File: src/rtl/mips_pkg.sv
// mips_pkg: shared constants, state encoding and counter width for the IF/ID pipeline register.
package mips_pkg;
  localparam logic [31:0] NOP = 32'h0000_0000;
  localparam logic [31:0] PC_INC = 32'd4;
  localparam int CNT_W = 8;
  typedef logic [CNT_W-1:0] cnt_t;
  localparam cnt_t CNT_MAX = '1;
  typedef enum logic [1:0] {EMPTY, FULL, HELD} ifid_state_e;
endpackage

File: src/rtl/pc_incrementer.sv
// pc_incrementer: combinational pc + 4, wrapping modulo 2^32.
module pc_incrementer
  import mips_pkg::*;
(
  input  logic [31:0] pc_i,
  output logic [31:0] pc_plus4_o
);
  assign pc_plus4_o = pc_i + PC_INC;
endmodule

File: src/rtl/if_id_stage.sv
// if_id_stage: IF/ID pipeline register with hold, flush-to-bubble and a saturating stall counter.
// Define MIPS_BRANCH_DELAY_SLOT_EN to delay the flush by one fetch so the delay-slot instruction survives.
module if_id_stage
  import mips_pkg::*;
(
  input  logic        clk,
  input  logic        rst,
  input  logic [31:0] pc_in,
  input  logic [31:0] instr_in,
  input  logic        hold,
  input  logic        flush,
  output logic [31:0] pc_plus4_out,
  output logic [31:0] instr_out,
  output logic        valid_out,
  output cnt_t        stall_cnt
);
  ifid_state_e state_q, state_d;
  logic [31:0] instr_q, instr_d, pc4_q, pc4_d, pc4;
  cnt_t cnt_q, cnt_d;
  logic eff_flush;
  pc_incrementer u_inc (.pc_i(pc_in), .pc_plus4_o(pc4));
`ifdef MIPS_BRANCH_DELAY_SLOT_EN
  logic pend_q, pend_d;
  // A pending squash waits out any hold so it lands on the first edge that actually advances.
  assign eff_flush = pend_q && !hold;
  assign pend_d = hold ? (pend_q || flush) : flush;
  always_ff @(posedge clk)
    if (rst) pend_q <= 1'b0;
    else pend_q <= pend_d;
`else
  assign eff_flush = flush;
`endif
  always_comb begin
    state_d = state_q;
    instr_d = instr_q;
    pc4_d = pc4_q;
    cnt_d = cnt_q;
    if (eff_flush) begin
      state_d = EMPTY;
      instr_d = NOP;
    end else if (hold) begin
      state_d = (state_q == FULL) ? HELD : state_q;
      cnt_d = (cnt_q == CNT_MAX) ? cnt_q : cnt_q + cnt_t'(1);
    end else begin
      state_d = FULL;
      instr_d = instr_in;
      pc4_d = pc4;
    end
  end
  always_ff @(posedge clk)
    if (rst) begin
      state_q <= EMPTY;
      instr_q <= NOP;
      pc4_q <= '0;
      cnt_q <= '0;
    end else begin
      state_q <= state_d;
      instr_q <= instr_d;
      pc4_q <= pc4_d;
      cnt_q <= cnt_d;
    end
  assign instr_out = instr_q;
  assign pc_plus4_out = pc4_q;
  assign valid_out = (state_q != EMPTY);
  assign stall_cnt = cnt_q;
endmodule

File: config.mk
export PLATFORM = asap7
export DESIGN_NAME = if_id_stage
export DESIGN_NICKNAME = d
export VERILOG_FILES = /design/src/rtl/mips_pkg.sv /design/src/rtl/pc_incrementer.sv /design/src/rtl/if_id_stage.sv
export SDC_FILE = /design/constraint.sdc
export NUM_CORES = 1
export LEC_CHECK = 0
export ABC_AREA = 0
export BUFFER_PORTS_ARGS = -buffer_cell BUFx2_ASAP7_75t_R
export CAP_MARGIN = 20
export CORE_ASPECT_RATIO = 0.9
export CORE_MARGIN = 1.2
export CORE_UTILIZATION = 45
export CORNER = TC
export CTS_BUF_LIST = BUFx2_ASAP7_75t_R
export CTS_CLUSTER_DIAMETER = 40
export DETAILED_ROUTE_END_ITERATION = 7
export PLACE_DENSITY = 0.8
export SKIP_LAST_GASP = 1
export SYNTH_ARGS = -nofsm -noshare
export SYNTH_HDL_FRONTEND = slang
export SYNTH_SLANG_ARGS = --single-unit
export TNS_END_PERCENT = 50
File: constraint.sdc
# times in ps, capacitances in fF
create_clock -name clk -period 580 [get_ports clk]
set_clock_uncertainty 10 [all_clocks]
set_input_delay 116 -clock clk [delete_from_list [all_inputs] [get_ports clk]]
set_output_delay 116 -clock clk [all_outputs]
set_load 0.5 [all_outputs]
Yosys cells after proc, flatten, opt, wreduce, memory -nomap -nowiden --
Cells that the tools add are included.
Word-level totals: bits in registers 74, input port bits 68, output and inout port bits 73, word-level logic and storage cells 20
Operators by class: add/sub/neg operators 2, equal/unequal tests 3, multiplexer cells 2, bitwise gates (word level) 3, reduce and logical (&&, ||, !) cells 5
Operators by type and width (count):
- 32-bit by 3-bit adder with 32-bit output, second input constant | 1
- 8-bit by 1-bit adder with 8-bit output, second input constant | 1
- 8-bit equality test, second input constant | 1
- 1-bit NOT | 3
- 3-bit AND reduction | 1
- 3-bit OR reduction | 1
- 2-bit by 1-bit equality test with 1-bit output, second input constant | 1
- 1-bit two-way mux | 2
- 2-bit by 1-bit != test with 1-bit output, second input constant | 1
- 2-bit AND reduction | 1
- 2-bit nonzero test | 1
- 2-bit OR reduction | 1

Depth between registers and ports, before layout --
Gate-level depths: netlist of run 1.
depth in word-level cells 3, mapped depth 6, gate-level depth less buffers 4

Hierarchy --
A second synthesis of run 1 with hierarchy kept.
Unflattened totals: cell total of the unflattened synthesis 413, area total of the unflattened synthesis 52.867 µm²
By module, submodules not included:
- if_id_stage | times used 1, cells each 335, area an instance 43.332 µm², seq. area each 21.578 µm²
- pc_incrementer | times used 1, cells each 78, area an instance 9.535 µm², seq. area each 0.000 µm²

Least setup slack after synthesis of run 1 --
OpenSTA, ideal clock, no wires.
path type input -> register, start point input pc_in[24], end point register pc4_q[31], in the netlist pc_plus4_out[31], setup time 20.0 ps, arrival time 278.6 ps, data required time 550.0 ps, path slack 271.4 ps, stages on the path 5, path buffers 1, cell sequence BUFx3 -> AND4x1 -> AND5x1 -> AND3x1 -> OA31x2
Between the ends: word-level cells in the longest chain between the ends 1
Ends and longest elaborated chain:
- start: declaration | RTL line if_id_stage.sv:8 | input logic [31:0] pc_in,
- 32-bit by 3-bit adder with 32-bit output | RTL line pc_incrementer.sv:8 | assign pc_plus4_o = pc_i + PC_INC;
- end signal: assignment | RTL line if_id_stage.sv:59 | pc4_q <= pc4_d;
- end: declaration | RTL line if_id_stage.sv:18 | logic [31:0] instr_q, instr_d, pc4_q, pc4_d, pc4;
No other way between the ends. A chain may end at the register's enable or synchronous reset.

Final worst setup path of run 1 --
start point input hold, end point register pc4_q[23], in the netlist pc_plus4_out[23]
Between the ends: word-level cells in the longest chain between the ends 2
Ends and longest elaborated chain:
- start: declaration | RTL line if_id_stage.sv:10 | input logic hold,
- 1-bit NOT (no source line)
- 2-bit AND reduction (no source line)
No other way between the ends.

==> results.toml, run 1 <==
[status]
status = "finished clean"

[drt]
vias_per_cell = 6.87
ant_nets = 0
wl_m3_um = 548
wirelength_um = 1280
avgRoutedWirePerCell_um = 1.96
routedLengthm2_um = 497
vias = 4472
wl_m4_um = 189
post-route-drc-count = 0
drt_iter0_markers = 137
firstDrtPassIters = 4

[die]
die_x_um = 14.2
core_area_um2 = 120
start_util_pct = 46.9
die_h_um = 13.0
io_pins = 141
dieArea_um2 = 185
row_count = 38

[cts]
cts_made_buffers = 9
cts_root_buf = "BUFx2"
cts_tree = "built"
clk_pin_slew_ps = 34
clk_latency_ps = 66
clk_path_buf_depth = 2
htreeDepth = 3
cts_hold_buf = 0
cts_setup_buffers = 0
cts-resized-gates = 0
clock-sinks = 74

[synthesis]
yosys_warnings = 1
synth_top_area_share_pct = 38.3
ys_ff_latch = 74
synthArstFlopShare_pct = 0
syn_inst = 449
ys_types = 31
ys.flop_type = "DFFHQNx1"
yosysTopAreaCell = "DFFHQNx1"
synthTopCellsByArea = "DFFHQNx1 38%, OA211x2 9.1%, INVx1 6.9%"
synth.yosys.seq_area_share_pct = 38.3
synth.avg_cell_area_um2 = 0.126
synth_fp_nets = 517
syn_area_um2 = 56.4

[layout]
fin_nets = 640
areaGrowthSynthToFinish_pct = 19.8
antenna_cells = 0
fin_cells = 651
drive_gt1_share_pct = 48.3

[setup_path]
crit_type = "input port to flop"
worst-path-max-fanout = 40
worst_ep_required_time_ps = 631
crit_arrival_ps = 373
ff2ff_setup_slack_ps = 329
worst_setup_path_end_kind = "flop"
start_kind = "input port"

[timing]
fin_tns_setup_ps = 0
max-slew-margin-rel_pct = 44.3
worstMarginPinSlew_ps = 178
final_max_slew_viol_count = 0
finalCritPeriodShare_pct = 55.5
max_freq_mhz = 3110
hold_viol = 0
finalSetupViolCount = 0
rsz0062_at_grt = "false"
fin_crit_ps = 322

[job]
cap_violations = 0

[power_and_ir_drop]
switchingPower_mw = 0.0804
combPwrFrac_pct = 19.5
peakVddDrop_v = 0.00131
clock_power_share_pct = 24.4
p_per_area_nw_per_um2 = 4260
p_leak_nw = 57.1
p_sw_share_pct = 28.0
seqPwrFrac_pct = 56.1
internal_power_mw = 0.207

[placement]
dp_cells = 637
place.gp.congestion = 0.565
place_hpwl_um = 951
portBuffers = 140

[grt]
groute.usage.overall_pct = 8.42
grt_pass1_wl_um = 2000
grt_pass1_vias = 4163
grt_remaining_overflow = 0
grt_max_degree = 41

[hold_path]
hold_path.class = "flop to flop"
cell families after synthesis:
family                 after synthesis  synth area share, %
flip-flops                          74                 38.3
AO/OA/AOI/OAI                      109                 23.6
XOR/XNOR                            13                 3.70
AND/OR/NAND/NOR                    134                 23.2
buffers and inverters              119                 11.1
final cells by class:
class,count,area [um^2]
Clock inverter,4,0.248
Fill cell,604,52.7
Clock buffer,10,0.729
Sequential cell,74,21.6
Inverter,89,3.89
Tap cell,76,2.22
Multi-Input combinational cell,256,28.5
Timing Repair Buffer,142,10.4
path summary, 6_finish.rpt:
check	depth (start not counted)	endpoint	from
worst max-delay path	5	pc_plus4_out[23]	hold
worst min-delay path	1	stall_cnt[6]	stall_cnt[7]
worst max register to register	4	stall_cnt[3]	stall_cnt[4]
worst min register to register	1	stall_cnt[6]	stall_cnt[7]
stage by stage:
stage	total power [mW]	hold slack (ps)	cell area [um^2]	setup WS, ps	utilization (%)
6_report	0.288	49.1	67.5	258	56.2
4_1_cts	0.289	50.3	67.5	267	56.2
3_3_place_gp	0.223	52.3	66.6	198	55.4
5_1_grt	0.297	54.7	67.5	252	56.2
3_5_place_dp	0.224	53.1	66.6	195	55.4
2_1_floorplan	0.203	49.0	56.4	271	-
critical path, stage by stage:
cell and delay [ps]:
BUFx2 60, OR2x2 102, OR3x1 38, AOI21x1 10
OR3x1 30
sequential cells by signal (all words and copies together) (netlist names):
name and flops:
instr_out 32, stall_cnt 8, state_q 2, pc_plus4_out 32
layout by cell type (no fill, tap or decap), drive strengths merged, types with 9 or more instances in the layout:
master,count
NAND2,12
NOR2,10
DFFHQN,74
OR3,9
OR2,33
OA211,44
XNOR2,12
OA21,13
AOI21,17
OA31,9
AO21,18
INV,93
AND3,21
BUF,152
AND4,24
synthesized netlist by cell type (3+ instances only):
library cell / number
AND5x1: 6
AOI21x1: 17
OR3x1: 9
OA211x2: 44
NAND3x1: 4
AND4x1: 23
XNOR2x2: 12
NAND2x1: 12
DFFHQNx1: 74
NOR3x1: 3
OR4x1: 3
OA21x2: 13
AOI211x1: 4
INVx1: 89
OR2x2: 33
BUFx2: 24
NOR2x1: 10
AO21x1: 18
AND3x1: 20
OA31x2: 9
BUFx3: 4
AND2x2: 6
power groups by stage:
stage / Clock (mW) / Sequential, mW / Combinational (mW)
final: 0.0702 / 0.161 / 0.0560
after global routing: 0.0758 / 0.162 / 0.0591
after CTS: 0.0709 / 0.161 / 0.0563
after detailed placement: 0 / 0.168 / 0.0560
after global placement: 0 / 0.168 / 0.0554
after floorplan: 0 / 0.168 / 0.0358
routing by layer:
metal | GRT usage, % | share of wire (%)
M2 | 19.4 | 39
M3 | 15.2 | 43
M4 | 4.78 | 15
M5 | 2.05 | 3.4
M6 | 0 | 0
M7 | 0 | 0
Power figures use the tool's default switching activity.
==> inputs of run 2 (changes only) <==
--- a/config.mk
+++ b/config.mk
@@ -15,7 +15,7 @@
 export CTS_BUF_LIST = BUFx2_ASAP7_75t_R
 export CTS_CLUSTER_DIAMETER = 40
 export DETAILED_ROUTE_END_ITERATION = 7
-export PLACE_DENSITY = 0.8
+export PLACE_DENSITY = 0.83
 export SKIP_LAST_GASP = 1
 export SYNTH_ARGS = -nofsm -noshare
 export SYNTH_HDL_FRONTEND = slang
==> constraint.sdc (replaced) <==
# times in ps, capacitances in fF
create_clock -name clk -period 270 [get_ports clk]
set_clock_uncertainty 10 [all_clocks]
set_input_delay 54 -clock clk [delete_from_list [all_inputs] [get_ports clk]]
set_output_delay 54 -clock clk [all_outputs]
set_load 0.5 [all_outputs]
==> results.toml, run 2 (same netlist as run 1, synthesis figures left out) <==
[drt]
highest_layer = "M5"
vias = 4666
wl_m4_um = 210
wirelength_um = 1350
drt_iter0_markers = 122
firstDrtPassIters = 4
avgRoutedWirePerCell_um = 1.96
routedLengthm2_um = 503
post-route-drc-count = 0
ant_nets = 0
vias_per_cell = 6.74
wl_m3_um = 589

[setup_path]
start_kind = "flop"
crit_type = "flop to output pin"
worst_ep_required_time_ps = 206
crit_arrival_ps = 186
worst_setup_path_end_kind = "output pin"
worst-path-max-fanout = 4

[timing]
rsz0062_at_grt = "false"
hold_viol = 0
final_max_slew_viol_count = 0
finalCritPeriodShare_pct = 92.5
finalSetupViolCount = 0
fin_crit_ps = 250
worstMarginPinSlew_ps = 77.5
max-slew-margin-rel_pct = 75.8
max_freq_mhz = 4000

[layout]
ff_latch_area_um2 = 21.6
utilization_pct = 59.4
drive_gt1_share_pct = 51.8
final_common_cell = "BUFx2"
areaGrowthSynthToFinish_pct = 26.6
antenna_cells = 0
layout_common_cells = "153 x BUFx2, 89 x INVx1, 74 x DFFHQNx1"
multi_input_area_um2 = 28.5
fin_nets = 679
n_fill_cell = 573

[cts]
clk_pin_slew_ps = 38
clk_path_buf_depth = 2
cts_tree = "built"
cts_made_buffers = 9
cts_root_buf = "BUFx2"
htreeDepth = 3
cts-resized-gates = 0
clock-sinks = 74
cts_hold_buf = 2
cts_setup_buffers = 0
clk_latency_ps = 67

[status]
status = "finished clean"

[grt]
grt_pass1_vias = 4343
groute.usage.overall_pct = 8.88
grt_max_degree = 34
grt_remaining_overflow = 0
grt_pass1_wl_um = 2100

[power_and_ir_drop]
clock_power_share_pct = 25.8
p_leak_nw = 63.2
p_sw_share_pct = 29.2
internal_power_mw = 0.455
switchingPower_mw = 0.188
combPwrFrac_pct = 20.4
p_per_area_nw_per_um2 = 9010
total_power_mw = 0.643
seqPwrFrac_pct = 53.9
peakVddDrop_v = 0.00277

[die]
core_area_um2 = 120
io_pins = 141
row_count = 38
die_h_um = 13.0
dieArea_um2 = 185
start_util_pct = 46.9
die_x_um = 14.2

[hold_path]
hold_path.class = "input port to flop"

[placement]
place.gp.congestion = 0.551
place_hpwl_um = 1060
portBuffers = 140

[job]
cap_violations = 0
run 2: changes by cell type in the layout (fill, tap and decap cells not counted), sizes merged:
cell / previous run / this run
BUF: 152 / 190
INV: 93 / 96
run 2: power by group through the flow:
stage                     Clock, mW  Sequential (mW)  Combinational, mW
after floorplan                   0            0.360             0.0770
after global placement            0            0.361              0.128
after detailed placement          0            0.361              0.130
after CTS                     0.170            0.346              0.131
after global routing          0.181            0.347              0.138
final                         0.166            0.346              0.131
run 2: layout make-up:
cell class	instances	area share, %
flip-flops and latches	74	30.2
clock inverters	7	0.776
inverters	89	5.45
clock buffers	9	0.919
multi-input cells	256	39.9
well taps	76	3.11
repair buffers	181	19.6
run 2: worst paths after layout:
kind / from / to / slack (ps) / cells past startpoint
worst max-delay path: stall_cnt[0] / stall_cnt[0] / 20 / 2
worst min-delay path: rst / stall_cnt[6] / 6 / 3
worst max register to register: stall_cnt[2] / stall_cnt[7] / 23 / 4
worst min register to register: stall_cnt[7] / stall_cnt[6] / 51 / 1
run 2: stage by stage:
stage          cells  hold slack [ps]  instance area (um^2)  worst slack, ps  TNS (ps)
4_1_cts          690            0.988                  71.2             17.1         0
6_report         692             6.17                  71.4             20.2         0
2_1_floorplan    449             49.0                  56.4             23.4         0
5_1_grt          692           0.0972                  71.4             8.32         0
3_3_place_gp     672             51.1                  69.9             1.39         0
3_5_place_dp     672             52.0                  69.9            -4.12     -10.6
run 2: routing by layer:
layer  global-route usage [%]  up-vias
M7                          0        -
M6                          0        0
M5                       2.42        0
M4                       4.87       55
M3                       16.4      378
M2                       20.0     2389
M1                          -     1844
run 2: worst max-delay path, stage by stage, from the launching register on:
cell	delay, ps
DFFHQNx1	67
INVx1	28
BUFx2	25
==> inputs of run 3 (changes only) <==
--- a/config.mk
+++ b/config.mk
@@ -5,7 +5,7 @@
 export SDC_FILE = /design/constraint.sdc
 export NUM_CORES = 1
 export LEC_CHECK = 0
-export ABC_AREA = 0
+export ABC_AREA = 1
 export BUFFER_PORTS_ARGS = -buffer_cell BUFx2_ASAP7_75t_R
 export CAP_MARGIN = 20
 export CORE_ASPECT_RATIO = 0.9
==> results.toml, run 3 <==
[status]
status = "finished clean"

[synthesis]
synth_most_common_cell = "OA21x2"
ys_ff_latch = 74
ys_types = 25
syn_area_um2 = 58.9
synth_fp_nets = 561
synthArstFlopShare_pct = 0
synth_top_area_share_pct = 36.6
synth.avg_cell_area_um2 = 0.120
yosysTopAreaCell = "DFFHQNx1"
synthTopCellsByArea = "DFFHQNx1 37%, OA21x2 16%, NAND2x1 7.6%"
yosys_warnings = 1
synth.yosys.seq_area_share_pct = 36.6
ys.flop_type = "DFFHQNx1"
synth_commonest_cells = "93 x OA21x2, 85 x INVx1, 74 x DFFHQNx1"
syn_inst = 493

[setup_path]
crit_start = "stall_cnt[0]"
worstPathCellList = "NOR2x2 -> NAND2x2 -> NOR2x2 -> NAND2x2 -> NAND2x1 -> INVx2 -> AO21x1 -> AND2x2"
slowest_stage = "DFFHQNx1"
path_buf_inv = 1
start_kind = "flop"
crit_type = "flop to flop"
crit_arrival_ps = 302
worst_ep_required_time_ps = 316
cp_top_family = "simple AND/OR/NAND/NOR gates"
rr_startpoint = "stall_cnt[0]"
cpPeakStageDelay_ps = 75
worst-path-max-fanout = 5
ff2ff_setup_slack_ps = 14
worst_setup_path_end_kind = "flop"

[drt]
ant_nets = 0
wl_m4_um = 147
drt_iter0_markers = 57
highest_layer = "M5"
wirelength_um = 1300
routedLengthm2_um = 521
wl_m3_um = 580
firstDrtPassIters = 4
avgRoutedWirePerCell_um = 1.76
vias_per_cell = 6.04
post-route-drc-count = 0
vias = 4478

[placement]
place_hpwl_um = 1040
portBuffers = 140
place.gp.congestion = 0.539
placed_area_um2 = 71.0
dp_cells = 700
pre_cts_ws_ps = 10.8

[cts]
clk_latency_ps = 67
clock-sinks = 74
cts_tree = "built"
cts_root_buf = "BUFx2"
clk_path_buf_depth = 2
cts_made_buffers = 9
clk_pin_slew_ps = 39
htreeDepth = 3
cts-resized-gates = 0

[job]
cap_violations = 0

[hold_path]
hold_path.class = "input port to flop"
worstHoldStart = "rst"

[die]
die_x_um = 14.5
dieArea_um2 = 192
io_pins = 141
die_h_um = 13.3
start_util_pct = 46.7
core_area_um2 = 126
row_count = 39

[grt]
groute.usage.overall_pct = 8.27
grt_remaining_overflow = 0
grt_max_degree = 40
grt_pass1_vias = 4248
grt_pass1_wl_um = 2070

[timing]
hold_viol = 0
fin_tns_setup_ps = 0
finalCritPeriodShare_pct = 94.8
max_freq_mhz = 3910
fin_crit_ps = 256
finalSetupViolCount = 0
rsz0062_at_grt = "false"
worst_slack_ps = 14.0
final_max_slew_viol_count = 0
max-slew-margin-rel_pct = 69.8
worstMarginPinSlew_ps = 96.5

[power_and_ir_drop]
p_leak_nw = 64.6
peakVddDrop_v = 0.00351
p_per_area_nw_per_um2 = 8840
total_power_mw = 0.654

[layout]
fin_cells = 741
final_common_cell = "BUFx2"
areaGrowthSynthToFinish_pct = 25.6
fin_area_um2 = 74.0
layout_common_cells = "175 x BUFx2, 93 x OA21x2, 85 x INVx1"
fin_nets = 726
drive_gt1_share_pct = 49.6
antenna_cells = 0
==> run 3: timing repair <==
action / in CTS / in global routing
setup endpoints to repair: 0 / 0
hold endpoints to repair: 14 / 12
setup buffers: 0 / 0
hold buffers: 13 / 12
==> run 3: logic make-up (layout without fill, tap and decap cells) <==
family | count (synthesis) | after routing | share of synthesized area [%]
buffers and inverters | 112 | 282 | 9.52
AO/OA/AOI/OAI | 155 | 155 | 27.2
AND/OR/NAND/NOR | 137 | 137 | 22.5
flip-flops | 74 | 74 | 36.6
XOR/XNOR | 15 | 15 | 4.20
==> run 3: per-layer routing <==
| metal | GRT usage, % | up-vias |
|---|---|---|
| M4 | 3.69 | 70 |
| M1 | - | 1866 |
| M6 | 0 | 0 |
| M5 | 2.46 | 0 |
| M7 | 0 | - |
| M2 | 19.3 | 2261 |
| M3 | 15.2 | 281 |
==> run 3: cell type report <==
class | count | area [um^2]
fillers | 626 | 52.2
multi-input cells | 307 | 31.8
flip-flops and latches | 74 | 21.6
repair buffers | 174 | 13.0
inverters | 92 | 4.14
well taps | 78 | 2.27
clock buffers | 10 | 0.729
clock inverters | 6 | 0.510
==> run 3: final timing paths <==
path / to / cells past startpoint
max: stall_cnt[4] / 8
min: stall_cnt[7] / 3
max reg2reg: stall_cnt[4] / 8
min reg2reg: pc_plus4_out[2] / 1
==> run 3: through the flow <==
stage / util, % / hold slack [ps]
floorplan: - / 41.4
global placement: 56.2 / 42.6
detailed placement: 56.2 / 43.3
CTS: 58.0 / 1.10
global route: 58.7 / 0.0136
finish: 58.7 / 5.76
==> run 3: worst reg2reg max path: cells and delay by family, from the launching register on <==
kind | cells | stage delay (ps)
flip-flops | 1 | 75
AO/OA/AOI/OAI | 1 | 21
AND/OR/NAND/NOR | 6 | 121
buffers and inverters | 1 | 18
==> run 3: report_power, final <==
part	switching (mW)	internal [mW]
Clock	0.122	0.0478
Combinational	0.0674	0.0717
Sequential	0.00647	0.339
Total	0.196	0.459
